The PDK used here is IHP SG13G2 with a modified .lib file: the timing, capacitance and power values were changed, while the .lef, .gds and wire RC files are unchanged. All results below are for the modified .lib, and differ from what the original PDK gives.

$ cat config.mk
export PLATFORM = ihp-sg13g2
export DESIGN_NAME = aes_word_bridge
export DESIGN_NICKNAME = d
export VERILOG_FILES = /design/src/rtl/aes_pkg.sv /design/src/rtl/aes_word_pack.sv /design/src/rtl/aes_word_bridge.sv
export SDC_FILE = /design/constraint.sdc
export NUM_CORES = 1
export LEC_CHECK = 0
export ABC_CLOCK_PERIOD_IN_PS = 2200
export CAP_MARGIN = 0
export CELL_PAD_IN_SITES_DETAIL_PLACEMENT = 0
export CELL_PAD_IN_SITES_GLOBAL_PLACEMENT = 1
export CORE_MARGIN = 20
export CORE_UTILIZATION = 45
export CTS_CLUSTER_SIZE = 6
export DETAILED_ROUTE_END_ITERATION = 6
export DONT_BUFFER_PORTS = 1
export LIB_FILES = /design/modified/sg13g2_stdcell_typ_1p20V_25C.lib
export PLACE_DENSITY = 0.79
export SLEW_MARGIN = 30
export SYNTH_ARGS = -nofsm -noshare
export SYNTH_HDL_FRONTEND = slang
export SYNTH_SLANG_ARGS = --single-unit
export TNS_END_PERCENT = 10
$ cat constraint.sdc
create_clock -name clk_i -period 2.2 [get_ports clk_i]
set_input_delay 0.22 -clock clk_i [delete_from_list [all_inputs] [get_ports clk_i]]
set_output_delay 0.22 -clock clk_i [all_outputs]
set_load 0.005 [all_outputs]
$ cat src/rtl/aes_pkg.sv
// aes_pkg
// Shared definitions for the AES word bridge: block/word geometry, the
// bridge state encoding and the word-index-to-bit-slice helper.
// Optional feature macro used by the bridge: AES_BRIDGE_TIMEOUT_EN.
package aes_pkg;

  localparam int WORD_W         = 16;
  localparam int BLOCK_WORDS    = 8;
  localparam int AES_BLOCK_W    = 128;
  localparam int TIMEOUT_CYCLES = 64;

  typedef enum logic [1:0] {
    ST_FILL   = 2'd0,
    ST_LAUNCH = 2'd1,
    ST_WAIT   = 2'd2,
    ST_DRAIN  = 2'd3
  } aes_state_e;

  // Blocks are MSB-first: word 0 occupies [127:112], word 7 occupies [15:0].
  // The LSB of word idx is (7 - idx) * 16, and 7 - idx == ~idx for 3 bits.
  function automatic logic [6:0] word_lsb(input logic [2:0] idx);
    return {~idx, 4'b0000};
  endfunction

endpackage

$ cat src/rtl/aes_word_pack.sv
// aes_word_pack
// Gathers 16-bit words into a 128-bit block, MSB-first, with a word count.
// SATURATE = 1: count stops at 8 and further writes are dropped (data block).
// SATURATE = 0: count wraps 7 -> 0 and later words overwrite (key block).
// Ports:
//   clk_i, reset_n   clock, asynchronous active-low reset
//   clr_i            clear the word count (block contents are kept)
//   wr_i             write word_i at the current count position
//   word_i [15:0]    incoming word
//   block_o [127:0]  assembled block
//   cnt_o [3:0]      words written so far (0..8 or 0..7 when wrapping)
module aes_word_pack
  import aes_pkg::*;
#(
  parameter bit SATURATE = 1'b1
) (
  input  logic                   clk_i,
  input  logic                   reset_n,
  input  logic                   clr_i,
  input  logic                   wr_i,
  input  logic [WORD_W-1:0]      word_i,
  output logic [AES_BLOCK_W-1:0] block_o,
  output logic [3:0]             cnt_o
);

  logic [AES_BLOCK_W-1:0] block_q, block_d;
  logic [3:0]             cnt_q, cnt_d;

  always_comb begin
    block_d = block_q;
    cnt_d   = cnt_q;
    if (clr_i) begin
      cnt_d = '0;
    end else if (wr_i && !(SATURATE && cnt_q == 4'(BLOCK_WORDS))) begin
      block_d[word_lsb(cnt_q[2:0]) +: WORD_W] = word_i;
      if (!SATURATE && cnt_q == 4'(BLOCK_WORDS - 1)) cnt_d = '0;
      else                                           cnt_d = cnt_q + 4'd1;
    end
  end

  always_ff @(posedge clk_i or negedge reset_n) begin
    if (!reset_n) begin
      block_q <= '0;
      cnt_q   <= '0;
    end else begin
      block_q <= block_d;
      cnt_q   <= cnt_d;
    end
  end

  assign block_o = block_q;
  assign cnt_o   = cnt_q;

endmodule

$ cat src/rtl/aes_word_bridge.sv
// aes_word_bridge
// Word-serial bridge between a 16-bit CPU store/load port and a 128-bit AES
// core. Collects eight key words and eight data words, launches one
// encrypt/decrypt, then returns the 128-bit result as eight 16-bit words.
// Optional feature: define AES_BRIDGE_TIMEOUT_EN for a WAIT watchdog that sets
// the sticky err_o and abandons the operation after TIMEOUT_CYCLES.
//
// Handshakes: a CPU write transfers on the edge where wr_v_i & wr_ready_o;
// a launch transfers on the edge where core_v_o & core_ready_i; a result word
// is consumed on the edge where rd_v_o & rd_yumi_i. core_done_i is a one-cycle
// pulse honoured only in WAIT.
//
// Ports:
//   clk_i, reset_n                clock, asynchronous active-low reset
//   wr_v_i, wr_key_i, wr_data_i   CPU write (key word when wr_key_i = 1)
//   mode_i                        0 encrypt / 1 decrypt, taken with data word 8
//   wr_ready_o                    write accepted
//   rd_v_o, rd_data_o, rd_yumi_i  result word stream to the CPU
//   core_v_o, core_ready_i        launch request to the core
//   core_key_o, core_data_o       key and input blocks
//   core_decrypt_o                latched mode
//   core_done_i, core_data_i      result pulse and result block
//   err_o                         sticky watchdog flag
//   dbg_state_o                   current bridge state (aes_state_e)
module aes_word_bridge
  import aes_pkg::*;
(
  input  logic                   clk_i,
  input  logic                   reset_n,
  input  logic                   wr_v_i,
  input  logic                   wr_key_i,
  input  logic [WORD_W-1:0]      wr_data_i,
  input  logic                   mode_i,
  output logic                   wr_ready_o,
  output logic                   rd_v_o,
  output logic [WORD_W-1:0]      rd_data_o,
  input  logic                   rd_yumi_i,
  output logic                   core_v_o,
  input  logic                   core_ready_i,
  output logic [AES_BLOCK_W-1:0] core_key_o,
  output logic [AES_BLOCK_W-1:0] core_data_o,
  output logic                   core_decrypt_o,
  input  logic                   core_done_i,
  input  logic [AES_BLOCK_W-1:0] core_data_i,
  output logic                   err_o,
  output logic [1:0]             dbg_state_o
);

  aes_state_e             state_q, state_d;
  logic [2:0]             rd_cnt_q, rd_cnt_d;
  logic [AES_BLOCK_W-1:0] result_q, result_d;
  logic                   key_full_q, key_full_d;
  logic                   mode_q, mode_d;
  logic [3:0]             key_cnt, data_cnt;
  logic                   key_wr, data_wr, data_clr;
`ifdef AES_BRIDGE_TIMEOUT_EN
  logic                   err_q, err_d;
  logic [6:0]             wait_cnt_q, wait_cnt_d;
`endif

  // Key words are always welcome in FILL; data words only until eight are held.
  assign wr_ready_o = (state_q == ST_FILL) && (wr_key_i || data_cnt != 4'(BLOCK_WORDS));
  assign key_wr     = wr_v_i && wr_ready_o &&  wr_key_i;
  assign data_wr    = wr_v_i && wr_ready_o && !wr_key_i;

  aes_word_pack #(.SATURATE(1'b0)) u_key_pack (
    .clk_i   (clk_i),
    .reset_n (reset_n),
    .clr_i   (1'b0),
    .wr_i    (key_wr),
    .word_i  (wr_data_i),
    .block_o (core_key_o),
    .cnt_o   (key_cnt)
  );

  aes_word_pack #(.SATURATE(1'b1)) u_data_pack (
    .clk_i   (clk_i),
    .reset_n (reset_n),
    .clr_i   (data_clr),
    .wr_i    (data_wr),
    .word_i  (wr_data_i),
    .block_o (core_data_o),
    .cnt_o   (data_cnt)
  );

  always_comb begin
    state_d    = state_q;
    rd_cnt_d   = rd_cnt_q;
    result_d   = result_q;
    mode_d     = mode_q;
    data_clr   = 1'b0;
    key_full_d = key_full_q || (key_wr && key_cnt == 4'(BLOCK_WORDS - 1));
`ifdef AES_BRIDGE_TIMEOUT_EN
    err_d      = err_q;
    wait_cnt_d = '0;
`endif
    if (data_wr && data_cnt == 4'(BLOCK_WORDS - 1)) mode_d = mode_i;

    case (state_q)
      ST_FILL: begin
        // Launch condition is judged on the counts as they will be after this
        // edge, so LAUNCH is entered on the same edge that completes the set.
        if (key_full_d &&
            (data_cnt == 4'(BLOCK_WORDS) ||
             (data_wr && data_cnt == 4'(BLOCK_WORDS - 1))))
          state_d = ST_LAUNCH;
      end
      ST_LAUNCH: begin
        if (core_ready_i) state_d = ST_WAIT;
      end
      ST_WAIT: begin
        if (core_done_i) begin
          result_d = core_data_i;
          rd_cnt_d = '0;
          state_d  = ST_DRAIN;
        end
`ifdef AES_BRIDGE_TIMEOUT_EN
        else if (wait_cnt_q == 7'(TIMEOUT_CYCLES - 1)) begin
          err_d    = 1'b1;
          data_clr = 1'b1;
          state_d  = ST_FILL;
        end else begin
          wait_cnt_d = wait_cnt_q + 7'd1;
        end
`endif
      end
      ST_DRAIN: begin
        if (rd_yumi_i) begin
          if (rd_cnt_q == 3'(BLOCK_WORDS - 1)) begin
            rd_cnt_d = '0;
            data_clr = 1'b1;
            state_d  = ST_FILL;
          end else begin
            rd_cnt_d = rd_cnt_q + 3'd1;
          end
        end
      end
      default: state_d = ST_FILL;
    endcase
  end

  always_ff @(posedge clk_i or negedge reset_n) begin
    if (!reset_n) begin
      state_q    <= ST_FILL;
      rd_cnt_q   <= '0;
      result_q   <= '0;
      key_full_q <= 1'b0;
      mode_q     <= 1'b0;
`ifdef AES_BRIDGE_TIMEOUT_EN
      err_q      <= 1'b0;
      wait_cnt_q <= '0;
`endif
    end else begin
      state_q    <= state_d;
      rd_cnt_q   <= rd_cnt_d;
      result_q   <= result_d;
      key_full_q <= key_full_d;
      mode_q     <= mode_d;
`ifdef AES_BRIDGE_TIMEOUT_EN
      err_q      <= err_d;
      wait_cnt_q <= wait_cnt_d;
`endif
    end
  end

  assign core_v_o       = (state_q == ST_LAUNCH);
  assign rd_v_o         = (state_q == ST_DRAIN);
  // Selected purely from registered state; rd_yumi_i only moves rd_cnt_q.
  assign rd_data_o      = result_q[word_lsb(rd_cnt_q) +: WORD_W];
  assign core_decrypt_o = mode_q;
  assign dbg_state_o    = state_q;
`ifdef AES_BRIDGE_TIMEOUT_EN
  assign err_o          = err_q;
`else
  assign err_o          = 1'b0;
`endif

endmodule

$ cat ihp-sg13g2_excerpts/config.mk
# From ihp-sg13g2/config.mk (excerpt)
# The design's config.mk overrides what is set with ?=.
export DONT_USE_CELLS += \
sg13g2_lgcp_1 \
sg13g2_sighold \
sg13g2_slgcp_1 \
sg13g2_dfrbp_2
export IO_PLACER_V ?= Metal2
export IO_PLACER_H ?= Metal3
export CORE_MARGIN ?= 17.5
export PLACE_DENSITY ?= 0.65
export MIN_ROUTING_LAYER    ?= Metal2
export MAX_ROUTING_LAYER    ?= Metal5
$ cat ihp-sg13g2_excerpts/tech.lef
# From ihp-sg13g2/lef/sg13g2_tech.lef (excerpt)
LAYER Metal1
  TYPE ROUTING ;
  DIRECTION HORIZONTAL ;
  PITCH 0.42 ;
  WIDTH 0.16 ;
END Metal1
LAYER Metal2
  TYPE ROUTING ;
  DIRECTION VERTICAL ;
  PITCH 0.48 ;
  WIDTH 0.20 ;
END Metal2
LAYER Metal3
  TYPE ROUTING ;
  DIRECTION HORIZONTAL ;
  PITCH 0.42 ;
  WIDTH 0.20 ;
END Metal3
LAYER Metal4
  TYPE ROUTING ;
  DIRECTION VERTICAL ;
  PITCH 0.48 ;
  WIDTH 0.20 ;
END Metal4
LAYER Metal5
  TYPE ROUTING ;
  DIRECTION HORIZONTAL ;
  PITCH 0.42 ;
  WIDTH 0.20 ;
END Metal5
# From ihp-sg13g2/lef/sg13g2_stdcell.lef (excerpt)
SITE CoreSite
  CLASS CORE ;
  SIZE 0.48 BY 3.78 ;
END CoreSite
$ cat ihp-sg13g2_excerpts/setRC.tcl
# From ihp-sg13g2/setRC.tcl (excerpt)
# Resistance in kohm and capacitance in pF, per um of wire. Final timing uses extracted values instead.
set_layer_rc -layer Metal2 -resistance 2.53519E-03 -capacitance 1.69121E-04
set_layer_rc -layer Metal3 -resistance 1.54329E-03 -capacitance 1.82832E-04
set_layer_rc -layer Metal4 -resistance 6.31424E-04 -capacitance 1.66454E-04
set_layer_rc -layer Metal5 -resistance 6.84051E-04 -capacitance 8.57431E-05
set_wire_rc -signal -resistance 2.07259E-03 -capacitance 1.73072E-04
set_wire_rc -clock -resistance 2.48603E-03 -capacitance 1.44812E-04
$ cat ihp-sg13g2_excerpts/modified/cells.lib
/* modified .lib: these are not the original PDK's values */
/* Excerpt of the modified library that the flow read. Cells: for some kinds of gate, the type with
   the most total area after synthesis of run 1. Some cells of the worst setup path after layout of
   run 1 are included. Some of that path's arcs have their delay table, with only the index points
   near the path's slews and loads. Where several tables fit an arc's edges, the slowest sets its
   delay; tables that set no delay on this path are left out. Further tables are examples, with
   their first few index points only. Everything else is left out. */
/* /design/modified/sg13g2_stdcell_typ_1p20V_25C.lib (modified) */
library (sg13g2_stdcell_typ_1p20V_25C) {
  delay_model : table_lookup;
  capacitive_load_unit (1,pf);
  leakage_power_unit : "1pW";
  time_unit : "1ns";
  voltage_unit : "1V";
  input_threshold_pct_fall : 50;
  input_threshold_pct_rise : 50;
  nom_voltage : 1.2;
  output_threshold_pct_fall : 50;
  output_threshold_pct_rise : 50;
  slew_lower_threshold_pct_fall : 20;
  slew_lower_threshold_pct_rise : 20;
  slew_upper_threshold_pct_fall : 80;
  slew_upper_threshold_pct_rise : 80;
  power_lut_template (POWER_7x7ds1) {
    variable_1 : input_transition_time;
    variable_2 : total_output_net_capacitance;
  }
  lu_table_template (TIMING_DELAY_7x7ds1) {
    variable_1 : input_net_transition;
    variable_2 : total_output_net_capacitance;
  }
  power_lut_template (passive_POWER_7x1ds1) {
    variable_1 : input_transition_time;
  }
  cell (sg13g2_a21oi_1) {
    area : 9.072;
    cell_leakage_power : 228.954;
    pin (Y) {
      direction : "output";
      function : "!((A1*A2)+B1)";
      timing () {
        related_pin : "A1";
        timing_sense : negative_unate;
        timing_type : combinational;
        cell_rise (TIMING_DELAY_7x7ds1) {
          index_1 ("0.0186, 0.0966");
          index_2 ("0.001, 0.0234");
          values ( \
            "0.0520703, 0.19836", \
            "0.0806391, 0.23439" \
          );
        }
      }
    }
    pin (A1) {
      direction : "input";
      capacitance : 0.00440032;
    }
    pin (A2) {
      direction : "input";
      capacitance : 0.00445226;
    }
    pin (B1) {
      direction : "input";
      capacitance : 0.0042023;
    }
  }
  cell (sg13g2_and2_1) {
    area : 9.072;
    cell_leakage_power : 220.176;
    pin (X) {
      direction : "output";
      function : "(A*B)";
      timing () {
        related_pin : "A";
        timing_sense : positive_unate;
        timing_type : combinational;
        cell_rise (TIMING_DELAY_7x7ds1) {
          index_1 ("0.0186, 0.0966, 0.174");
          index_2 ("0.001, 0.0234");
          values ( \
            "0.0901646, 0.183712", \
            "0.133943, 0.228813", \
            "0.162671, 0.258665" \
          );
        }
      }
    }
    pin (A) {
      direction : "input";
      capacitance : 0.00350873;
    }
    pin (B) {
      direction : "input";
      capacitance : 0.00349985;
    }
  }
  cell (sg13g2_buf_1) {
    area : 7.2576;
    cell_leakage_power : 108.111;
    pin (X) {
      direction : "output";
      function : "A";
      internal_power () {
        related_pin : "A";
        rise_power (POWER_7x7ds1) {
          index_1 ("0.0186, 0.0966");
          index_2 ("0.001, 0.0234");
          values ( \
            "0.00462868, 0.00496078", \
            "0.00440887, 0.00468108" \
          );
        }
      }
    }
    pin (A) {
      direction : "input";
      capacitance : 0.0026708;
    }
  }
  cell (sg13g2_buf_8) {
    area : 23.5872;
    pin (X) {
      direction : "output";
      function : "A";
      timing () {
        related_pin : "A";
        timing_sense : positive_unate;
        timing_type : combinational;
        cell_rise (TIMING_DELAY_7x7ds1) {
          index_1 ("0.0186, 0.0966, 0.174");
          index_2 ("0.001, 0.1872, 0.312");
          values ( \
            "0.105595, 0.243264, 0.326172", \
            "0.177052, 0.316944, 0.399571", \
            "0.223542, 0.367144, 0.449593" \
          );
        }
      }
    }
    pin (A) {
      direction : "input";
      capacitance : 0.0101076;
    }
  }
  cell (sg13g2_dfrbpq_1) {
    area : 48.9888;
    cell_leakage_power : 811.72;
    pin (Q) {
      direction : "output";
      function : "IQ";
    }
    pin (CLK) {
      direction : "input";
      capacitance : 0.00376676;
      internal_power () {
        rise_power (passive_POWER_7x1ds1) {
          index_1 ("0.0186, 0.0966");
          values ( \
            "0.00850604, 0.00820859" \
          );
        }
      }
    }
    pin (D) {
      direction : "input";
      capacitance : 0.00193068;
    }
    pin (RESET_B) {
      direction : "input";
      capacitance : 0.00691786;
    }
    ff (IQ,IQN) {
      clear : "RESET_B'";
      clocked_on : "CLK";
      next_state : "D";
    }
  }
  cell (sg13g2_dfrbpq_2) {
    area : 50.8032;
    pin (Q) {
      direction : "output";
      function : "IQ";
      timing () {
        related_pin : "CLK";
        timing_sense : non_unate;
        timing_type : rising_edge;
        cell_rise (TIMING_DELAY_7x7ds1) {
          index_1 ("0.0186, 0.0966, 0.174");
          index_2 ("0.001, 0.0468, 0.078, 0.1296");
          values ( \
            "0.205999, 0.294271, 0.347849, 0.435927", \
            "0.252184, 0.340446, 0.393983, 0.482176", \
            "0.283779, 0.372021, 0.425507, 0.513539" \
          );
        }
      }
    }
    pin (CLK) {
      direction : "input";
      capacitance : 0.00377952;
    }
    pin (D) {
      direction : "input";
      capacitance : 0.00193566;
    }
    pin (RESET_B) {
      direction : "input";
      capacitance : 0.00697778;
    }
    ff (IQ,IQN) {
      clear : "RESET_B'";
      clocked_on : "CLK";
      next_state : "D";
    }
  }
  cell (sg13g2_inv_1) {
    area : 5.4432;
    cell_leakage_power : 59.223;
    pin (Y) {
      direction : "output";
      function : "!(A)";
      timing () {
        related_pin : "A";
        timing_sense : negative_unate;
        timing_type : combinational;
        cell_rise (TIMING_DELAY_7x7ds1) {
          index_1 ("0.0186, 0.0966");
          index_2 ("0.001, 0.0234");
          values ( \
            "0.0246776, 0.101876", \
            "0.0478001, 0.152855" \
          );
        }
      }
    }
    pin (A) {
      direction : "input";
      capacitance : 0.00367034;
    }
  }
  cell (sg13g2_mux2_1) {
    area : 18.144;
    cell_leakage_power : 475.434;
    pin (X) {
      direction : "output";
      function : "(!S*A0)+(S*A1)";
      internal_power () {
        related_pin : "S";
        rise_power (POWER_7x7ds1) {
          index_1 ("0.0186, 0.0966");
          index_2 ("0.001, 0.0234, 0.039");
          values ( \
            "0.0087137, 0.00907908, 0.00910548", \
            "0.00862601, 0.00897286, 0.00902892" \
          );
        }
      }
    }
    pin (A0) {
      direction : "input";
      capacitance : 0.0030308;
    }
    pin (A1) {
      direction : "input";
      capacitance : 0.00314422;
    }
    pin (S) {
      direction : "input";
      capacitance : 0.00550484;
    }
  }
  cell (sg13g2_mux2_2) {
    area : 19.9584;
    pin (X) {
      direction : "output";
      function : "(!S*A0)+(S*A1)";
      timing () {
        related_pin : "A1";
        timing_sense : positive_unate;
        timing_type : combinational;
        cell_fall (TIMING_DELAY_7x7ds1) {
          index_1 ("0.0966, 0.174");
          index_2 ("0.001, 0.0468");
          values ( \
            "0.231462, 0.368309", \
            "0.274146, 0.414117" \
          );
        }
      }
    }
    pin (A0) {
      direction : "input";
      capacitance : 0.00302157;
    }
    pin (A1) {
      direction : "input";
      capacitance : 0.00313404;
    }
    pin (S) {
      direction : "input";
      capacitance : 0.00549598;
    }
  }
  cell (sg13g2_mux4_1) {
    area : 38.1024;
    pin (X) {
      direction : "output";
      function : "(A0*(!S0*!S1))+(A1*(S0*!S1))+(A2*(!S0*S1))+(A3*(S0*S1))";
      timing () {
        related_pin : "S0";
        timing_sense : negative_unate;
        timing_type : combinational;
        when : "(A2 * !A3 * S1)";
        cell_fall (TIMING_DELAY_7x7ds1) {
          index_1 ("0.0186, 0.0966");
          index_2 ("0.001, 0.0234");
          values ( \
            "0.300046, 0.4247", \
            "0.361019, 0.485456" \
          );
        }
      }
    }
    pin (A0) {
      direction : "input";
      capacitance : 0.00303282;
    }
    pin (A1) {
      direction : "input";
      capacitance : 0.00300812;
    }
    pin (A2) {
      direction : "input";
      capacitance : 0.00303134;
    }
    pin (A3) {
      direction : "input";
      capacitance : 0.00309866;
    }
    pin (S0) {
      direction : "input";
      capacitance : 0.00899117;
    }
    pin (S1) {
      direction : "input";
      capacitance : 0.00546967;
    }
  }
  cell (sg13g2_nand4_1) {
    area : 10.8864;
    cell_leakage_power : 137.358;
    pin (Y) {
      direction : "output";
      function : "!(A*B*C*D)";
      timing () {
        related_pin : "A";
        timing_sense : negative_unate;
        timing_type : combinational;
        cell_rise (TIMING_DELAY_7x7ds1) {
          index_1 ("0.0186, 0.0966, 0.174");
          index_2 ("0.001, 0.0234");
          values ( \
            "0.0403365, 0.134314", \
            "0.0777374, 0.198317", \
            "0.096306, 0.249356" \
          );
        }
      }
    }
    pin (A) {
      direction : "input";
      capacitance : 0.00284232;
    }
    pin (B) {
      direction : "input";
      capacitance : 0.00298024;
    }
    pin (C) {
      direction : "input";
      capacitance : 0.00299878;
    }
    pin (D) {
      direction : "input";
      capacitance : 0.00296935;
    }
  }
  cell (sg13g2_nor4_2) {
    area : 21.7728;
    cell_leakage_power : 273.363;
    pin (Y) {
      direction : "output";
      function : "!(A+B+C+D)";
      timing () {
        related_pin : "A";
        timing_sense : negative_unate;
        timing_type : combinational;
        cell_rise (TIMING_DELAY_7x7ds1) {
          index_1 ("0.0186, 0.0966");
          index_2 ("0.001, 0.0468, 0.078");
          values ( \
            "0.126773, 0.44017, 0.650363", \
            "0.155792, 0.469817, 0.680765" \
          );
        }
      }
    }
    pin (A) {
      direction : "input";
      capacitance : 0.00610441;
    }
    pin (B) {
      direction : "input";
      capacitance : 0.00606019;
    }
    pin (C) {
      direction : "input";
      capacitance : 0.00601238;
    }
    pin (D) {
      direction : "input";
      capacitance : 0.00586601;
    }
  }
  cell (sg13g2_o21ai_1) {
    area : 9.072;
    cell_leakage_power : 193.759;
    pin (Y) {
      direction : "output";
      function : "!((A1+A2)*B1)";
      timing () {
        related_pin : "A1";
        timing_sense : negative_unate;
        timing_type : combinational;
        cell_rise (TIMING_DELAY_7x7ds1) {
          index_1 ("0.0186, 0.0966");
          index_2 ("0.001, 0.0234");
          values ( \
            "0.127667, 0.427128", \
            "0.182115, 0.489021" \
          );
        }
      }
    }
    pin (A1) {
      direction : "input";
      capacitance : 0.00357384;
    }
    pin (A2) {
      direction : "input";
      capacitance : 0.00354104;
    }
    pin (B1) {
      direction : "input";
      capacitance : 0.00340221;
    }
  }
  cell (sg13g2_tielo) {
    area : 7.2576;
    cell_leakage_power : 64.2113;
    pin (L_LO) {
      direction : "output";
      function : "0";
    }
  }
  cell (sg13g2_xnor2_1) {
    area : 14.5152;
    cell_leakage_power : 303.837;
    pin (Y) {
      direction : "output";
      function : "!(A^B)";
      timing () {
        related_pin : "A";
        timing_sense : non_unate;
        timing_type : combinational;
        cell_rise (TIMING_DELAY_7x7ds1) {
          index_1 ("0.0186, 0.0966");
          index_2 ("0.001, 0.0234");
          values ( \
            "0.0750666, 0.257253", \
            "0.113074, 0.301645" \
          );
        }
      }
    }
    pin (A) {
      direction : "input";
      capacitance : 0.0069148;
    }
    pin (B) {
      direction : "input";
      capacitance : 0.00625862;
    }
  }
}
(results with the modified .lib)
## Word-level counts from Yosys, hierarchy flattened

Index checks and enable logic that the tools add are counted.

- Mux-type cells: 18
- Shifts and indexed selects: 5
- Bitwise logic cells: 4
- Reductions and logical operators: 20
- Add/subtract/negate cells: 5
- Equality and inequality tests: 13

Operators with widths:

| cell | count |
|---|---|
| 128-bit bitwise mux | 2 |
| 16-bit by 9-bit variable shift with 128-bit output, first input constant | 2 |
| 16-bit by 9-bit variable part select with 128-bit output | 2 |
| 128-bit by 8-bit variable part select with 16-bit output | 1 |
| 7-bit negator with 9-bit output | 2 |
| 4-bit two-way mux | 3 |
| 2-bit two-way mux | 5 |
| 3-bit two-way mux | 3 |
| 3-bit NOT | 3 |
| 4-bit by 1-bit adder with 4-bit output, second input constant | 2 |
| 4-bit by 3-bit equality test with 1-bit output, second input constant | 2 |
| 1-bit logical AND | 8 |
| 2-bit by 1-bit != test with 1-bit output, second input constant | 4 |
| 2-bit case mux with 4 select lines | 1 |
| 3-bit case mux with 2 select lines | 1 |
| 5-bit AND reduction | 1 |
| 2-bit equality test, second input constant | 2 |
| 4-bit equality test, second input constant | 1 |
| 4-bit != test, second input constant | 1 |
| 2-bit AND reduction | 2 |
| 2-bit nonzero test | 2 |
| 3-bit by 1-bit adder with 3-bit output, second input constant | 1 |
| 3-bit equality test, second input constant | 1 |
| 1-bit logical OR | 3 |
| 7 further kinds | 10 |

- Input bits: 152
- Word-level logic and storage cells: 74
- Output and inout port bits: 279
- Register bits after elaboration: 399

## Longest topological paths before layout

Gate-level depths: netlist of run 1.

- Depth in word-level cells: 10
- Mapped depth: 9
- Depth with buffers taken out: 4

## Modules after synthesis

Synthesis of run 1 repeated with hierarchy kept, for this count alone.

- Cells, all modules: 998
- Area total of the unflattened synthesis: 30,547.2 um^2

Modules (own cells, without submodules):

| module | cells an instance | sequential area each (um^2) | times used | area each (um^2) |
|---|---|---|---|---|
| aes_word_bridge | 382 | 6,613.5 | 1 | 11,626.6 |
| aes_word_pack (u_key_pack) | 318 | 6,466.5 | 1 | 9,585.5 |
| aes_word_pack (u_data_pack) | 298 | 6,466.5 | 1 | 9,335.1 |

## Least setup slack after synthesis of run 1

Ideal clock, no wire load.

- Kind: register to register
- From: register state_q[0] (netlist: dbg_state_o[0])
- To: register u_key_pack.block_q[22] (netlist: u_key_pack.block_o[22])
- Arrival time: 1.862 ns
- Path slack: 0.185 ns
- Required time: 2.047 ns
- Period minus slack after synthesis: 2.015 ns
- Library setup time: 0.153 ns
- Buffers on the path: 5
- Stages on the path, launching flop included: 10
- Cells stage by stage: dfrbpq_1 buf_8 nor2_2 buf_8 and2_2 buf_8 nand4_1 buf_4 buf_16 mux2_1

- Cells in the longest elaborated chain, start to end: 4

Ends and longest elaborated chain:

| item | RTL line | source |
|---|---|---|
| start, declared | aes_word_bridge.sv:49 | `aes_state_e state_q, state_d;` |
| start signal, assigned | aes_word_bridge.sv:154 | `state_q <= state_d;` |
| 2-bit logical NOT | aes_word_bridge.sv:62 | `assign wr_ready_o = (state_q == ST_FILL) && (wr_key_i \|\| data_cnt != 4'(BLOCK_WORDS));` |
| 1-bit logical AND | aes_word_bridge.sv:62 |  |
| 1-bit logical AND (2 in a row) | aes_word_bridge.sv:63 | `assign key_wr = wr_v_i && wr_ready_o && wr_key_i;` |
| end signal, assigned | aes_word_pack.sv:46 | `block_q <= block_d;` |
| end, declared | aes_word_pack.sv:26 | `logic [AES_BLOCK_W-1:0] block_q, block_d;` |

No other way between the ends.
A chain may end at the register's enable or synchronous reset.

## Final worst setup path of run 1

- From: register rd_cnt_q[2]
- To: output port rd_data_o[6]

- Cells in the longest elaborated chain, start to end: 2

Ends and longest elaborated chain:

| item | RTL line | source |
|---|---|---|
| start, declared | aes_word_bridge.sv:50 | `logic [2:0] rd_cnt_q, rd_cnt_d;` |
| start signal, assigned | aes_word_bridge.sv:155 | `rd_cnt_q <= rd_cnt_d;` |
| 3-bit NOT | aes_pkg.sv:22 | `return {~idx, 4'b0000};` |
| 128-bit by 8-bit variable part select with 16-bit output | aes_word_bridge.sv:169 | `assign rd_data_o = result_q[word_lsb(rd_cnt_q) +: WORD_W];` |
| end, declared | aes_word_bridge.sv:36 | `output logic [WORD_W-1:0] rd_data_o,` |

No other way between the ends.

## Cells and area after synthesis of run 1, for the excerpt's cell types

Cells by type:

| cell | count | area (um^2) |
|---|---|---|
| dfrbpq_1 | 399 | 19,546.5 |
| mux2_1 | 402 | 7,293.9 |
| mux4_1 | 32 | 1,219.3 |
| buf_1 | 47 | 341.1 |
| buf_8 | 12 | 283.0 |
| nand4_1 | 10 | 108.9 |
| o21ai_1 | 9 | 81.6 |
| nor4_2 | 3 | 65.3 |
| and2_1 | 7 | 63.5 |
| xnor2_1 | 4 | 58.1 |
| inv_1 | 7 | 38.1 |
| a21oi_1 | 4 | 36.3 |
| tielo | 1 | 7.3 |
| types not in the excerpt (17) | 80 | 1,046.9 |
| all cells | 1,017 | 30,189.8 |

## Slew, load and delay along the final worst setup path of run 1

With extracted wires. A load is pins plus wire; the timer also models wire resistance, so a delay can differ from the table's value at that load.

- Kind: register to output
- Launch clock arrival: 0.9354 ns

Arcs:

| cell | pins | edges | input wire delay (ns) | input transition (ns) | load (pF) | cell delay (ns) |
|---|---|---|---|---|---|---|
| dfrbpq_2 | CLK -> Q | rise -> rise | 0.0000 | 0.0492 | 0.0538 | 0.3233 |
| buf_8 | A -> X | rise -> rise | 0.0021 | 0.1428 | 0.0712 | 0.2580 |
| buf_16 | A -> X | rise -> rise | 0.0007 | 0.0964 | 0.0747 | 0.2041 |
| mux4_1 | S0 -> X | rise -> fall | 0.0019 | 0.0652 | 0.0126 | 0.4005 |
| mux2_2 | A1 -> X | fall -> fall | 0.0002 | 0.1031 | 0.0240 | 0.3036 |

- Arrival time: 2.4306 ns
- Required time: 1.9800 ns
- Path slack: -0.4506 ns

(results with the modified .lib)
==> results.cfg, run 1 <==
[setup_path]
setup.worst_path.start = rd_cnt_q[2]
crit-reg2reg-launch = rd_cnt_q[2]
worst_setup_path_start_kind = register
worstPathMaxFanout = 5
worst_r2r_path_depth = 6
timing.reg2reg.setup_slack_ns = 0.09
cp_top_family = multiplexers
worst_path_max_delay_cell = sg13g2_mux4_1
number_of_buffer_and_inverter_stages_on_the_critical_path = 2
worstReg2RegEnd = dbg_state_o[1]
worst-endpoint-arrival_ns = 2.43
timing.critical_path.cells = buf_8 > buf_16 > mux4_1 > mux2_2
worst_setup_path_end_kind = primary output
worst-endpoint-required_ns = 1.98
slowest_delay_ns = 0.40
critPathKind = reg2out

[final_layout]
finalInstanceArea_mm2 = 0.0385
filler_cell_count = 2778
nets = 1532
mostFrequentLayoutCells = sg13g2_mux2_1 (398), sg13g2_dfrbpq_1 (394), sg13g2_dlygate4sd3_1 (152), sg13g2_buf_1 (145), sg13g2_buf_16 (109)
final_common_cell = sg13g2_mux2_1
flow.area_growth_from_synthesis_pct = 27.6
antennaDiodeCount = 0
drive_above_1_share = 0.142

[placed_design]
gp_routability_congestion = 0.584
port_buffers = 0
place_hpwl_um = 46900
instance_area_after_placement_mm2 = 0.0305

[cts]
clk_pin_slew_worst_paths_ns = 0.05
htree_depth = 4
clock_path_buffers = 3
tritoncts = built
cts_root_buf = sg13g2_buf_8
cts.sinks = 399
insertion_delay_ns = 0.95
cts_inserted_buffers = 84

[min_path]
hold_path.class = in2reg
hold_path.startpoint = core_done_i
timing.hold.worst_path_depth = 3
timing.hold.worst_endpoint = rd_cnt_q[1]

[die]
ioPinCount = 431
well_tap_cells = 0
initial_standard_cell_utilization_of_the_core = 0.461
chipHeight_um = 299
core_mm2 = 0.0655
core.rowCount = 67
die-area_mm2 = 0.0894
die_width_um = 299

[yosys]
sequential_to_total_area_share_from_yosys_stat = 0.647
yosys.area_share.xor_xnor = 0.00192
yosys-top-cells-area = sg13g2_dfrbpq_1 (65%), sg13g2_mux2_1 (24%), sg13g2_mux4_1 (4.0%)
synth_compound_gate_area_share = 0.00511
largest_family_of_logic_cells_by_synthesized_area = multiplexers
synth.cell_area_mm2 = 0.0302
synth_largest_area_cell = sg13g2_dfrbpq_1
ys_dominant_reg_cell = sg13g2_dfrbpq_1
ys.warnings.count = 1
muxShareOfSynthArea = 0.282
netlist_instances = 1017
synth_nets = 1169
synth-simple-area-share = 0.0192
netlist.area_leader.share = 0.647
post_synth_num_cell_types = 30
number_of_storage_elements_in_the_synthesis_netlist = 399
avgSynthCellArea_um2 = 29.7

[global_route]
grt_start_max_net_pins = 222
antenna_found_initial = 0
grt_use_total = 0.0966
via_count_of_the_first_global_routing_pass = 10200
grt_first_pass_wirelength_um = 94900
gr-total-overflow = 0

[route]
dr.first_iter.drc_count = 599
dr_total_vias = 10000
drtAntennaViolNets = 0
routed_via_density = 7.22
drtPass1Iterations = 5
routed_wl_um = 73200
avgRoutedWirePerCell_um = 52.6
post-route-drc-count = 0

[sta]
timing.slew.headroom = 0.722
min_period_over_period = 1.20
finalCriticalPeriod_ns = 2.65
timing.setup.tns_ns = -6.09
clock-skew-final_ns = 0.0215
setup_repair_after_global_routing_missed_its_margin = yes
drv_fanout = 1
report.final.setup_viol = 16
fmax_ghz = 0.377
transition_at_the_pin_with_the_smallest_max_transition_slack_ns = 0.697
finalMaxSlewViolations = 0
timing.final.hold_violations = 0
finalWorstSetupSlack_ns = -0.451

[power_and_ir_drop]
power_density_mw_per_mm2 = 595
leakage_nw = 2510
vdd_ir_drop_max_uv = 9540

[run]
timing.max_cap.violations = 0

[run_status]
failed_checks = max-fanout violations, negative setup slack
outcome = complete, but fails checks
[stage by stage]
stage	worst slack [ns]	hold WS, ns	util	std cells	total power [mW]
2_1_floorplan	0.185	0.339	-	1017	13.0
4_1_cts	-0.510	0.0172	0.575	1284	22.7
3_3_place_gp	0.134	0.370	0.465	1030	14.0
3_5_place_dp	-1.50	0.374	0.466	1032	14.2
6_report	-0.451	0.0804	0.588	1392	22.9
5_1_grt	-0.583	0.0360	0.588	1392	23.6
[state kept, by name, indices dropped and copies added (netlist names)]
signal and cells:
u_key_pack.cnt_o 4, key_full_q 1, rd_cnt_q 3, u_key_pack.block_o 128
u_data_pack.cnt_o 4, u_data_pack.block_o 128, core_decrypt_o 1, result_q 128
dbg_state_o 2
[synth_stat cells, drive strengths merged, types with 5 or more instances]
library cell / count
mux2: 402
dfrbpq: 399
buf: 101
mux4: 32
nand4: 10
and2: 9
nand2: 9
o21ai: 9
inv: 7
nor4: 6
nor2b: 5
[worst max path at each step]
stage                                   to  slack [ns]  cells after the start
finish                        rd_data_o[6]       -0.45                      4
global route                  rd_data_o[4]       -0.58                      4
CTS                           rd_data_o[4]       -0.51                      4
detailed placement  u_key_pack.block_o[52]       -1.50                      2
global placement              result_q[55]        0.13                      5
floorplan           u_key_pack.block_o[22]        0.18                      9
[routing by layer]
layer | up-vias | GRT usage | routed length [um]
Metal5 | - | 0 | 0
Metal3 | 249 | 0.157 | 34400
Metal2 | 5051 | 0.232 | 36300
Metal1 | 4745 | - | -
Metal4 | 0 | 0.00490 | 2470
[where the power goes]
part	internal [mW]	switching, mW	total, mW
logic	2.33	1.59	3.92
registers	9.63	1.09	10.7
clock network	5.18	3.09	8.27
[area by class of cell]
cell class                 instances  area, um^2  share of cell area
sequential                       399       19600               0.508
multi-input combinational        509        9330               0.242
timing repair buffer             378        5200               0.135
clock buffer                      98        4400               0.114
inverter                           7        38.1            0.000989
tie                                1        7.26            0.000188
[kinds of logic (layout without fill, tap and decap cells)]
group,count (synthesis),after routing
flip-flops,399,399
AO/OA/AOI/OAI,16,16
buffers and inverters,108,483
AND/OR/NAND/NOR,55,55
XOR/XNOR,4,4
multiplexers,434,434
other,1,1
[worst reg2reg max path, stage delays in order, from the launching register on]
cell and delay [ns]:
sg13g2_dfrbpq_2 0.32, sg13g2_buf_8 0.23, sg13g2_buf_2 0.25, sg13g2_nand4_1 0.22
sg13g2_a22oi_1 0.14, sg13g2_dlygate4sd3_1 0.76, sg13g2_inv_1 0.05
[repair_timing]
| item | 4_1_cts | 5_1_grt |
|---|---|---|
| resized for setup | 30 | 14 |
| hold buffers | 152 | 1 |
| endpoints found under the hold margin | 398 | 1 |
| setup endpoints to repair | 238 | 200 |
| pin swaps | 0 | 2 |
| setup buffers | 2 | 2 |
(Power assumes the default switching activity.)
==> run 2: changes to the inputs <==
--- a/config.mk
+++ b/config.mk
@@ -16,6 +16,7 @@
 export DONT_BUFFER_PORTS = 1
 export LIB_FILES = /design/modified/sg13g2_stdcell_typ_1p20V_25C.lib
 export PLACE_DENSITY = 0.79
+export SETUP_SLACK_MARGIN = 0.5
 export SLEW_MARGIN = 30
 export SYNTH_ARGS = -nofsm -noshare
 export SYNTH_HDL_FRONTEND = slang
(results with the modified .lib)
==> run 2 against run 1 <==
Net effect: the run still ends with max-fanout violations, negative setup slack unresolved; setup slack lost 0.083 ns; register-to-register slack lost 0.08 ns; sequential share of layout area shrank 1.3 points; via count shrank 2.2%.
==> results.cfg, run 2 (synthesized netlist as in run 1, its figures left out) <==
[run_status]
outcome = complete, but fails checks
failed_checks = max-fanout violations, negative setup slack

[sta]
finalMaxSlewViolations = 0
drv_fanout = 4
min_period_over_period = 1.24
clock-skew-final_ns = 0.0136
fmax_ghz = 0.366
timing.setup.tns_ns = -6.77
timing.slew.headroom = 0.637
setup_repair_after_global_routing_missed_its_margin = yes
report.final.setup_viol = 16
transition_at_the_pin_with_the_smallest_max_transition_slack_ns = 0.910
hold_ws_ns = 0.142
finalWorstSetupSlack_ns = -0.533
timing.final.hold_violations = 0
finalCriticalPeriod_ns = 2.73

[setup_path]
timing.critical_path.cells = buf_16 > buf_16 > mux4_1 > mux2_1
path_common_cell = sg13g2_buf_16
worst-endpoint-arrival_ns = 2.51
cp_top_family = multiplexers
slowest_delay_ns = 0.45
critPathKind = reg2out
worst_setup_path_start_kind = register
number_of_buffer_and_inverter_stages_on_the_critical_path = 2
worst_path_max_delay_cell = sg13g2_mux4_1
worst_setup_path_end_kind = primary output
worstPathMaxFanout = 6
worst-endpoint-required_ns = 1.98

[global_route]
gr-total-overflow = 0
via_count_of_the_first_global_routing_pass = 10200
grt_use_total = 0.0987
grt_start_max_net_pins = 396
grt_first_pass_wirelength_um = 96800
antenna_found_initial = 1

[die]
chipHeight_um = 299
die-area_mm2 = 0.0894
well_tap_cells = 0
initial_standard_cell_utilization_of_the_core = 0.461
die_width_um = 299
core_mm2 = 0.0655
core.rowCount = 67
ioPinCount = 431

[route]
drtAntennaViolNets = 0
routed_via_density = 7.43
drtPass1Iterations = 4
dr.first_iter.drc_count = 632
routed_wl_um = 72800
dr_total_vias = 9825
post-route-drc-count = 0
avgRoutedWirePerCell_um = 55.0

[placed_design]
instance_area_after_placement_mm2 = 0.0304
port_buffers = 0
gp_routability_congestion = 0.579
dp_worst_setup_slack_ns = 0.142
place_hpwl_um = 46400
place.detailed.instances = 1025

[final_layout]
flow.area_growth_from_synthesis_pct = 31.1
drive_above_1_share = 0.178
mostFrequentLayoutCells = sg13g2_mux2_1 (398), sg13g2_dfrbpq_1 (393), sg13g2_dlygate4sd3_1 (151), sg13g2_buf_16 (142), sg13g2_buf_1 (50)
utilization = 0.604
antennaDiodeCount = 0
final_common_cell = sg13g2_mux2_1
finalInstanceArea_mm2 = 0.0396
nets = 1460
number_of_cells_in_the_finished_layout_apart_from_fillers = 1323

[cts]
insertion_delay_ns = 0.95
clk_pin_slew_worst_paths_ns = 0.05
cts.sinks = 399
tritoncts = built
clock_path_buffers = 3
cts_root_buf = sg13g2_buf_8
htree_depth = 4
cts_inserted_buffers = 84

[power_and_ir_drop]
leakage_nw = 2490
power_density_mw_per_mm2 = 589
vdd_ir_drop_max_uv = 13600
totalPowerFinal_mw = 23.3

[min_path]
hold_path.class = in2async

[run]
timing.max_cap.violations = 0
## run 2: final cells by class
class	count	area [um^2]
Multi-Input combinational cell	509	9370
Clock buffer	101	4420
Timing Repair Buffer	306	6170
Fill cell	2633	26000
Sequential cell	399	19600
Tie cell	1	7.26
Inverter	7	41.7
## run 2: report_power, final
group          switching [mW]  internal [mW]
combinational            1.67           2.54
sequential               1.15           9.64
clock                    3.09           5.19
total                    5.91           17.4
## run 2: layer usage
layer,vias to the layer above,routed length [um],GRT usage
Metal1,4613,-,-
Metal2,4987,38200,0.244
Metal3,223,32700,0.157
Metal4,2,1930,0.00269
Metal5,-,14,0
## run 2: timing repair
action	4_1_cts	5_1_grt
hold buffers	151	0
cloned	0	1
pin swaps	13	9
hold endpoints to repair	402	0
gates resized for setup	153	28
setup buffers	9	0
setup endpoints to repair	369	589
## run 2: path summary, 6_finish.rpt
kind	from	to	slack, ns	cells after the start
setup reg to reg	dbg_state_o[0]	u_key_pack.block_o[57]	0.01	6
min in group clk_i	core_data_i[13]	result_q[13]	0.18	2
hold / removal	reset_n	u_data_pack.block_o[72]	0.14	1
hold reg to reg	u_key_pack.cnt_o[3]	u_key_pack.cnt_o[3]	0.39	1
max in group asynchronous	reset_n	u_key_pack.block_o[10]	0.80	2
setup / recovery	rd_cnt_q[2]	rd_data_o[4]	-0.53	4
==> run 3: changes to the inputs <==
--- a/config.mk
+++ b/config.mk
@@ -15,7 +15,7 @@
 export DETAILED_ROUTE_END_ITERATION = 6
 export DONT_BUFFER_PORTS = 1
 export LIB_FILES = /design/modified/sg13g2_stdcell_typ_1p20V_25C.lib
-export PLACE_DENSITY = 0.79
+export PLACE_DENSITY = 0.81
 export SETUP_SLACK_MARGIN = 0.5
 export SLEW_MARGIN = 30
 export SYNTH_ARGS = -nofsm -noshare
(results with the modified .lib)
==> run 3 against run 2 <==
Net effect: the run ends with negative hold slack, max-fanout violations, negative setup slack unresolved; hold slack got worse by 0.40 ns; wire length decreased by 0.72%; cell area decreased by 1.4%; global-route usage about the same; critical endpoint is now rd_data_o[8]; maximum frequency increased by 1.7%; setup slack improved by 0.046 ns; register-to-register slack improved by 0.02 ns; critical path type unchanged; clock skew increased by 0.0021 ns; clock-buffer cell count unchanged; combinational power decreased by 4%; sequential power about the same; largest power group unchanged; utilization decreased by 0.82 points.
==> results.cfg, run 3 (synthesized netlist as in run 1, its figures left out) <==
[placed_design]
instance_area_after_placement_mm2 = 0.0299
port_buffers = 0
place.detailed.instances = 1014
dp_worst_setup_slack_ns = -0.0631
gp_routability_congestion = 0.587
place_hpwl_um = 46100

[cts]
tritoncts = built
insertion_delay_ns = 0.95
cts_root_buf = sg13g2_buf_8
cts_inserted_buffers = 84
cts.sinks = 399
htree_depth = 4
clock_path_buffers = 3
clk_pin_slew_worst_paths_ns = 0.05

[setup_path]
worst_setup_path_start_kind = register
crit-reg2reg-launch = dbg_state_o[0]
critPathKind = reg2out
worst_r2r_path_depth = 6
worstPathMaxFanout = 7
worst-endpoint-arrival_ns = 2.47
setup.worst_path.start = rd_cnt_q[2]
worst-endpoint-required_ns = 1.98
worst_setup_path_end_kind = primary output

[global_route]
grt_start_max_net_pins = 397
via_count_of_the_first_global_routing_pass = 10200
antenna_found_initial = 1
grt_use_total = 0.0990
gr-total-overflow = 0
grt_first_pass_wirelength_um = 96700

[sta]
fmax_ghz = 0.372
min_period_over_period = 1.22
drv_fanout = 5
setup_repair_after_global_routing_missed_its_margin = yes
clock-skew-final_ns = 0.0157
finalWorstSetupSlack_ns = -0.487
timing.final.hold_violations = 7
report.final.setup_viol = 16
timing.slew.headroom = 0.578
transition_at_the_pin_with_the_smallest_max_transition_slack_ns = 1.06
timing.setup.tns_ns = -6.86
finalCriticalPeriod_ns = 2.69
finalMaxSlewViolations = 0
hold_ws_ns = -0.253

[run_status]
failed_checks = negative hold slack, max-fanout violations, negative setup slack
outcome = complete, but fails checks

[die]
ioPinCount = 431
core.rowCount = 67
initial_standard_cell_utilization_of_the_core = 0.461
chipHeight_um = 299
die_width_um = 299
well_tap_cells = 0
core_mm2 = 0.0655
die-area_mm2 = 0.0894

[final_layout]
utilization = 0.596
number_of_cells_in_the_finished_layout_apart_from_fillers = 1327
area.sequential_mm2 = 0.0196
nets = 1464
drive_above_1_share = 0.176
antennaDiodeCount = 0
flow.area_growth_from_synthesis_pct = 29.3
mostFrequentLayoutCells = sg13g2_mux2_1 (397), sg13g2_dfrbpq_1 (394), sg13g2_dlygate4sd3_1 (155), sg13g2_buf_16 (122), sg13g2_buf_8 (56)
final_common_cell = sg13g2_mux2_1
filler_cell_count = 2708
finalInstanceArea_mm2 = 0.0390
multi_input_area_mm2 = 0.00938

[power_and_ir_drop]
power.share.combinational = 0.176
power_density_mw_per_mm2 = 592
p_int_mw = 17.3
leakage_nw = 2510
p_clk_frac = 0.359
vdd_ir_drop_max_uv = 7570
totalPowerFinal_mw = 23.1
power_switching_mw = 5.83
power.switching_fraction = 0.253
sequentialPowerShare = 0.465

[route]
drtPass1Iterations = 5
routed-wl-metal3_um = 32700
routed_via_density = 7.37
route.layer.metal2.wl_um = 37000
routed_wl_um = 72200
dr.first_iter.drc_count = 708
drtAntennaViolNets = 0
route.metal4.wl_um = 2510
dr_total_vias = 9778
avgRoutedWirePerCell_um = 54.4
post-route-drc-count = 0

[min_path]
hold_path.class = in2reg
hold_path.startpoint = wr_v_i
timing.hold.worst_path_depth = 3

[run]
timing.max_cap.violations = 0
[run 3: worst max-delay path, stage by stage (launching register included)]
cell and delay, ns:
sg13g2_dfrbpq_2 0.37, sg13g2_buf_8 0.28, sg13g2_buf_8 0.19, sg13g2_mux4_1 0.39
sg13g2_mux2_1 0.28
[run 3: what timing repair did]
item / 4_1_cts / 5_1_grt
gates resized for setup: 162 / 39
cloned: 0 / 1
hold buffers: 150 / 5
endpoints found under the setup margin: 345 / 568
pin swaps: 16 / 12
hold endpoints to repair: 402 / 24
setup buffers: 20 / 0
[run 3: cell type report]
class	instances	share of cell area
tie	1	0.000186
multi-input combinational	509	0.240
clock buffer	101	0.113
sequential	399	0.501
inverter	7	0.00107
timing repair buffer	310	0.144
[run 3: final timing paths]
path,end,slack [ns]
setup / recovery,rd_data_o[8],-0.49
hold / removal,u_key_pack.cnt_o[0],-0.25
setup reg to reg,u_key_pack.block_o[29],0.03
hold reg to reg,u_key_pack.cnt_o[3],0.39
max in group asynchronous,u_data_pack.block_o[28],0.26
min in group asynchronous,u_data_pack.block_o[47],0.11
[run 3: routing by layer]
metal | up-vias | track usage | part of all wire
Metal1 | 4622 | - | -
Metal2 | 4913 | 0.243 | 0.51
Metal3 | 241 | 0.156 | 0.45
Metal4 | 2 | 0.00615 | 0.035
Metal5 | - | 0 | 0.00019
[run 3: power groups by stage]
| stage | Sequential [mW] | Combinational, mW | Clock (mW) |
|---|---|---|---|
| after global routing | 10.9 | 4.31 | 8.61 |
| final | 10.7 | 4.06 | 8.30 |
| after CTS | 10.7 | 3.68 | 8.27 |
| after floorplan | 10.2 | 2.78 | 0 |
| after detailed placement | 10.8 | 3.20 | 0 |
| after global placement | 10.7 | 3.14 | 0 |
